[config.mk]
export PLATFORM = ihp-sg13g2
export DESIGN_NAME = t_ram_burst_ctrl
export DESIGN_NICKNAME = d
export VERILOG_FILES = /design/src/rtl/t_ram_burst_ctrl.sv
export SDC_FILE = /design/constraint.sdc
export NUM_CORES = 1
export LEC_CHECK = 0
export BUFFER_PORTS_ARGS = -buffer_cell sg13g2_buf_2
export CAP_MARGIN = 20
export CORE_MARGIN = 20
export CORE_UTILIZATION = 40
export DETAILED_ROUTE_END_ITERATION = 12
export HOLD_SLACK_MARGIN = 0.15
export PLACE_DENSITY = 0.69
export RECOVER_POWER = 100
export SLEW_MARGIN = 30
export SYNTH_ARGS = -nofsm -noshare
export SYNTH_HDL_FRONTEND = slang
export SYNTH_SLANG_ARGS = --single-unit
export TNS_END_PERCENT = 100
[constraint.sdc]
create_clock -name clk -period 2.3 [get_ports clk]
set_input_delay 0.23 -clock clk [delete_from_list [all_inputs] [get_ports clk]]
set_output_delay 0.23 -clock clk [all_outputs]
set_load 0.01 [all_outputs]
[src/rtl/t_ram_burst_ctrl.sv]
// Burst sequencer in front of the single-port scratch RAM: turns one burst
// command into RAM write strobes or credit-limited reads returned via a skid FIFO.
module t_ram_burst_ctrl #(
    parameter int DW = 16,
    parameter int AW = 4
) (
    input  logic          clk,
    input  logic          sys_rst,
    input  logic          cmd_valid,
    output logic          cmd_ready,
    input  logic          cmd_we,
    input  logic [AW-1:0] cmd_addr,
    input  logic [AW-1:0] cmd_len,
    input  logic          wr_valid,
    output logic          wr_ready,
    input  logic [DW-1:0] wr_data,
    output logic          rd_valid,
    input  logic          rd_ready,
    output logic [DW-1:0] rd_data,
    output logic          ram_en,
    output logic          ram_we,
    output logic [AW-1:0] ram_addr,
    output logic [DW-1:0] ram_din,
    input  logic [DW-1:0] ram_dout,
    output logic          busy,
    output logic          done
);

    localparam logic [1:0] S_IDLE  = 2'd0;
    localparam logic [1:0] S_WR    = 2'd1;
    localparam logic [1:0] S_RD    = 2'd2;
    localparam logic [1:0] S_DRAIN = 2'd3;
    localparam logic [AW-1:0] A_ONE = AW'(1);

    logic [1:0]    state_q, state_d;
    logic [AW-1:0] cur_addr_q, cur_addr_d;
    logic [AW-1:0] remaining_q, remaining_d;
    logic          inflight_q, inflight_d;
    logic          done_q, done_d;
    logic [2:0]    cnt_q, cnt_d;
    logic [1:0]    wp_q, wp_d;
    logic [1:0]    rp_q, rp_d;
    logic [DW-1:0] mem_q [4];

    logic          wr_strobe;
    logic          rd_issue;
    logic          push;
    logic          pop;
    logic [2:0]    occ;

    assign push = inflight_q;
    assign pop  = rd_valid && rd_ready;
    // Words buffered plus the one still coming back from the RAM.
    assign occ  = cnt_q + {2'b00, inflight_q};

    always_comb begin
        state_d     = state_q;
        cur_addr_d  = cur_addr_q;
        remaining_d = remaining_q;
        done_d      = 1'b0;
        wr_strobe   = 1'b0;
        rd_issue    = 1'b0;
        unique case (state_q)
            S_IDLE: begin
                if (cmd_valid) begin
                    cur_addr_d  = cmd_addr;
                    remaining_d = cmd_len;
                    state_d     = cmd_we ? S_WR : S_RD;
                end
            end
            S_WR: begin
                if (wr_valid) begin
                    wr_strobe   = 1'b1;
                    cur_addr_d  = cur_addr_q + A_ONE;
                    remaining_d = remaining_q - A_ONE;
                    if (remaining_q == '0) begin
                        state_d = S_IDLE;
                        done_d  = 1'b1;
                    end
                end
            end
            S_RD: begin
                if (occ < 3'd4) begin
                    rd_issue    = 1'b1;
                    cur_addr_d  = cur_addr_q + A_ONE;
                    remaining_d = remaining_q - A_ONE;
                    if (remaining_q == '0) begin
                        state_d = S_DRAIN;
                    end
                end
            end
            S_DRAIN: begin
                if (!inflight_q && cnt_q == 3'd0) begin
                    state_d = S_IDLE;
                    done_d  = 1'b1;
                end
            end
            default: state_d = S_IDLE;
        endcase
    end

    always_comb begin
        inflight_d = rd_issue;
        wp_d       = push ? wp_q + 2'd1 : wp_q;
        rp_d       = pop ? rp_q + 2'd1 : rp_q;
        cnt_d      = cnt_q;
        unique case ({push, pop})
            2'b10:   cnt_d = cnt_q + 3'd1;
            2'b01:   cnt_d = cnt_q - 3'd1;
            default: cnt_d = cnt_q;
        endcase
    end

    always_ff @(posedge clk or posedge sys_rst) begin
        if (sys_rst) begin
            state_q     <= S_IDLE;
            cur_addr_q  <= '0;
            remaining_q <= '0;
            inflight_q  <= 1'b0;
            done_q      <= 1'b0;
            cnt_q       <= 3'd0;
            wp_q        <= 2'd0;
            rp_q        <= 2'd0;
        end else begin
            state_q     <= state_d;
            cur_addr_q  <= cur_addr_d;
            remaining_q <= remaining_d;
            inflight_q  <= inflight_d;
            done_q      <= done_d;
            cnt_q       <= cnt_d;
            wp_q        <= wp_d;
            rp_q        <= rp_d;
        end
    end

    // Payload storage needs no reset; occupancy is tracked by cnt_q.
    always_ff @(posedge clk) begin
        if (push) begin
            mem_q[wp_q] <= ram_dout;
        end
    end

    assign cmd_ready = (state_q == S_IDLE);
    assign busy      = (state_q != S_IDLE);
    assign wr_ready  = (state_q == S_WR);
    assign done      = done_q;
    assign rd_valid  = (cnt_q != 3'd0);
    assign rd_data   = mem_q[rp_q];
    assign ram_en    = wr_strobe || rd_issue;
    assign ram_we    = wr_strobe;
    assign ram_addr  = ram_en ? cur_addr_q : '0;
    assign ram_din   = wr_strobe ? wr_data : '0;

endmodule

==> flow_summary_export.csv <==
group,metric,value,unit
critical_path,path_delay_family,"buffers and inverters",
critical_path,crit_chain,"buf_1 > nand2_1 > nor2_1 > buf_1 > buf_1 > and2_1 > buf_1",
global_route,grt_use_total,6.01,%
detailed_routing,drt_iter0_markers,130,
placement,port_buffers,88,
critical_path,cpMostUsedCell,"buf_1",
global_route,grt_pass1_vias,3094,
timing,fin_hold_ws,0.177,ns
die,start_util,42.2,%
timing,skew,0.00422,ns
detailed_routing,routed_via_density,5.46,
detailed_routing,drt-total-wl,13200,µm
critical_path,critPathBufInv,4,
detailed_routing,first_pass_iters,4,
critical_path,ff2ff_setup_slack,1.00,ns
power,internal-power,0.00444,W
placement,gp_congestion,0.618,
power,p_comb_share,29.8,%
power,ir_drop,10900,µV
status,violations,"fanout limit",
clock_network,clockRootBuffer,"buf_4",
critical_path,reg2reg_to,"cur_addr_q[2]",
global_route,grt_max_degree,17,
critical_path,crit_path_end,"ram_din[10]",
critical_path,cp.required,2.07,ns
die,io_pins,89,
logic_synthesis,yosysSeqAreaShare,55.8,%
logic_synthesis,synth_most_common_cell,"dfrbpq_1",
hold_path,hold_path_class,"input pin to flop",
logic_synthesis,post-synth-top-area-cell,"dfrbpq_1",
critical_path,r2r-start,"cnt_q[1]",
clock_network,cts_tree,"built",
cells_and_area,diodes,0,
detailed_routing,routed-wl-metal3,6040,µm
logic_synthesis,ys_ff_latch,83,
global_route,antenna_found_initial,0,
clock_network,numCtsBuffers,17,
critical_path,slowest_delay,0.22,ns
flow_run,drv_cap,0,
timing,fin_crit_sh,80.4,%
global_route,grt_overflow,0,
timing,slew_headroom,84.5,%
detailed_routing,top_layer,"Metal4",
power,p_seq_share,54.5,%
cells_and_area,areaGrowthSynthToFinish,26.9,%
timing,rsz0062_at_grt,"false",
critical_path,crit_cells,7,
placement,hpwl,10100,µm
power,clock_power_share,15.7,%
cells_and_area,fin_nets,553,
detailed_routing,wl_metal2,7110,µm
die,core_area,17300,µm²
detailed_routing,wl_metal4,82,µm
detailed_routing,postRouteAntennaNets,0,
critical_path,crit_fanout,8,
logic_synthesis,synth_area_per_cell,23.8,µm²
critical_path,arrival,1.62,ns
critical_path,cp-end-kind,"output pin",
critical_path,cp-startpoint,"state_q[0]",
timing,worstMarginPinSlew,0.390,ns
logic_synthesis,synth_cells,306,
critical_path,reg2reg_depth,6,
logic_synthesis,synth.area.top_cells,"dfrbpq_1 56%, mux2_1 16%, mux4_1 8.4%",
clock_network,path_clk_slew,0.04,ns
power,leakage,558,nW
cells_and_area,drive_gt1_share,12.2,%
power,switching_share,24.0,%
timing,period_needed,1.85,ns
logic_synthesis,yosysTopAreaCellShare,55.8,%
logic_synthesis,synth_common_cells,"83 x dfrbpq_1, 65 x mux2_1, 17 x and2_1, 16 x mux4_1, 14 x a21oi_1",
power,switchingPower,0.00140,W
timing,setup_viol,0,
logic_synthesis,synthFlopType,"dfrbpq_1",
clock_network,htreeDepth,4,
logic_synthesis,ys_warn_count,1,
logic_synthesis,synth_area,7280,µm²
clock_network,clockBufferDepth,2,
die,tapCellCount,0,
detailed_routing,drc_errors,0,
critical_path,cp-start-kind,"flop",
timing,setup_tns,0,ns
cells_and_area,num-fill-cells,951,
die,fp-row-count,34,
logic_synthesis,ys_types,34,
timing,fmax,0.541,GHz
power,pwr_density_cell,632,nW/µm²
critical_path,crit_type,"flop to output pin",
critical_path,crit_slowest_cell,"nor2_1",
timing,drv_slew,0,
clock_network,clock-sinks,83,
global_route,grt_pass1_wl,20700,µm
detailed_routing,wl_per_cell,25.6,µm
status,outcome,"finished with violations",
clock_network,clk_latency,0.33,ns
timing,drv_fanout,1,
timing,hold_viol,0,
die,dieArea,30600,µm²
detailed_routing,vias,2829,
die,die_w,175,µm
die,die_h,175,µm
==> worst min-delay path: cells and delay by family <==
family | cells | cell delay, ns
compound gates | 2 | 0.18
buf+inv | 1 | 0.06
==> cells in the final DEF (no fill, tap or decap), drive strengths merged, types with 3 or more instances in the layout <==
master / n
tiehi: 64
nand2: 8
nor2: 9
nor3: 8
inv: 22
nor2b: 9
o21ai: 11
a21oi: 14
and2: 17
nand3: 10
nor4: 3
dlygate4sd3: 26
xnor2: 4
nand2b: 4
mux2: 65
buf: 126
a22oi: 3
dfrbpq: 83
mux4: 16
xor2: 3
==> power by group through the flow <==
stage / registers, W / logic [W] / clock network, W
5_1_grt: 0.00325 / 0.00191 / 0.000990
3_3_place_gp: 0.00320 / 0.00179 / 0
3_5_place_dp: 0.00321 / 0.00182 / 0
4_1_cts: 0.00319 / 0.00187 / 0.000940
2_1_floorplan: 0.00309 / 0.00139 / 0
6_report: 0.00318 / 0.00174 / 0.000918
==> flip-flops by register name, indices dropped and copies added (netlist names) <==
| signal | cells |
|---|---|
| mem_q | 64 |
| rp_q | 2 |
| state_q | 2 |
| wp_q | 2 |
| cur_addr_q | 4 |
| remaining_q | 4 |
| inflight_q | 1 |
| cnt_q | 3 |
| done | 1 |
==> worst min-delay path by stage <==
stage | slack, ns | end | start | cells after the start
final | 0.18 | cur_addr_q[2] | cmd_addr[2] | 3
after CTS | 0.17 | cur_addr_q[2] | cmd_addr[2] | 3
after global placement | 0.28 | remaining_q[3] | remaining_q[3] | 2
after floorplan | 0.27 | cur_addr_q[3] | cur_addr_q[3] | 2
after detailed placement | 0.29 | remaining_q[3] | remaining_q[3] | 2
after global routing | 0.19 | state_q[0] | cmd_we | 4
==> repair_timing <==
item / 4_1_cts / 5_1_grt
hold buffers: 26 / 0
setup buffers: 0 / 0
endpoints found under the hold margin: 74 / 0
resized for setup: 0 / 0
==> cells by family (layout without fill, tap and decap cells) <==
| logic type | after synthesis | count (layout) | synth area share [%] |
|---|---|---|---|
| flops | 83 | 83 | 55.8 |
| compound gates | 31 | 31 | 4.13 |
| mux | 81 | 81 | 24.6 |
| simple gates | 78 | 78 | 10.0 |
| other cells | 1 | 64 | 0.0997 |
| xor+xnor | 7 | 7 | 1.40 |
| buf+inv | 25 | 174 | 3.94 |
==> routing by layer <==
metal	vias to the layer above	GRT usage [%]
Metal1	1535	-
Metal3	19	9.80
Metal5	-	0
Metal2	1275	14.8
Metal4	0	0
==> per-stage QoR <==
step,setup slack (ns),power (W),util [%],cells,instance area [µm²]
global route,0.271,0.00615,53.5,518,9240
detailed placement,0.914,0.00503,48.9,462,8460
finish,0.450,0.00584,53.5,518,9240
CTS,0.548,0.00600,54.1,518,9340
global placement,1.00,0.00499,48.9,462,8460
floorplan,1.27,0.00448,-,369,7740
==> cell type report <==
cell class              instances  area (µm²)  area share (%)
clock buffers                  17         392            4.24
clock inverters                13        70.8           0.765
tie cells                      64         464            5.02
multi-input cells             197        2900            31.4
inverters                       9        49.0           0.530
flip-flops and latches         83        4070            44.0
repair buffers                135        1300            14.0
No activity file was read; power rests on OpenSTA's default activity.
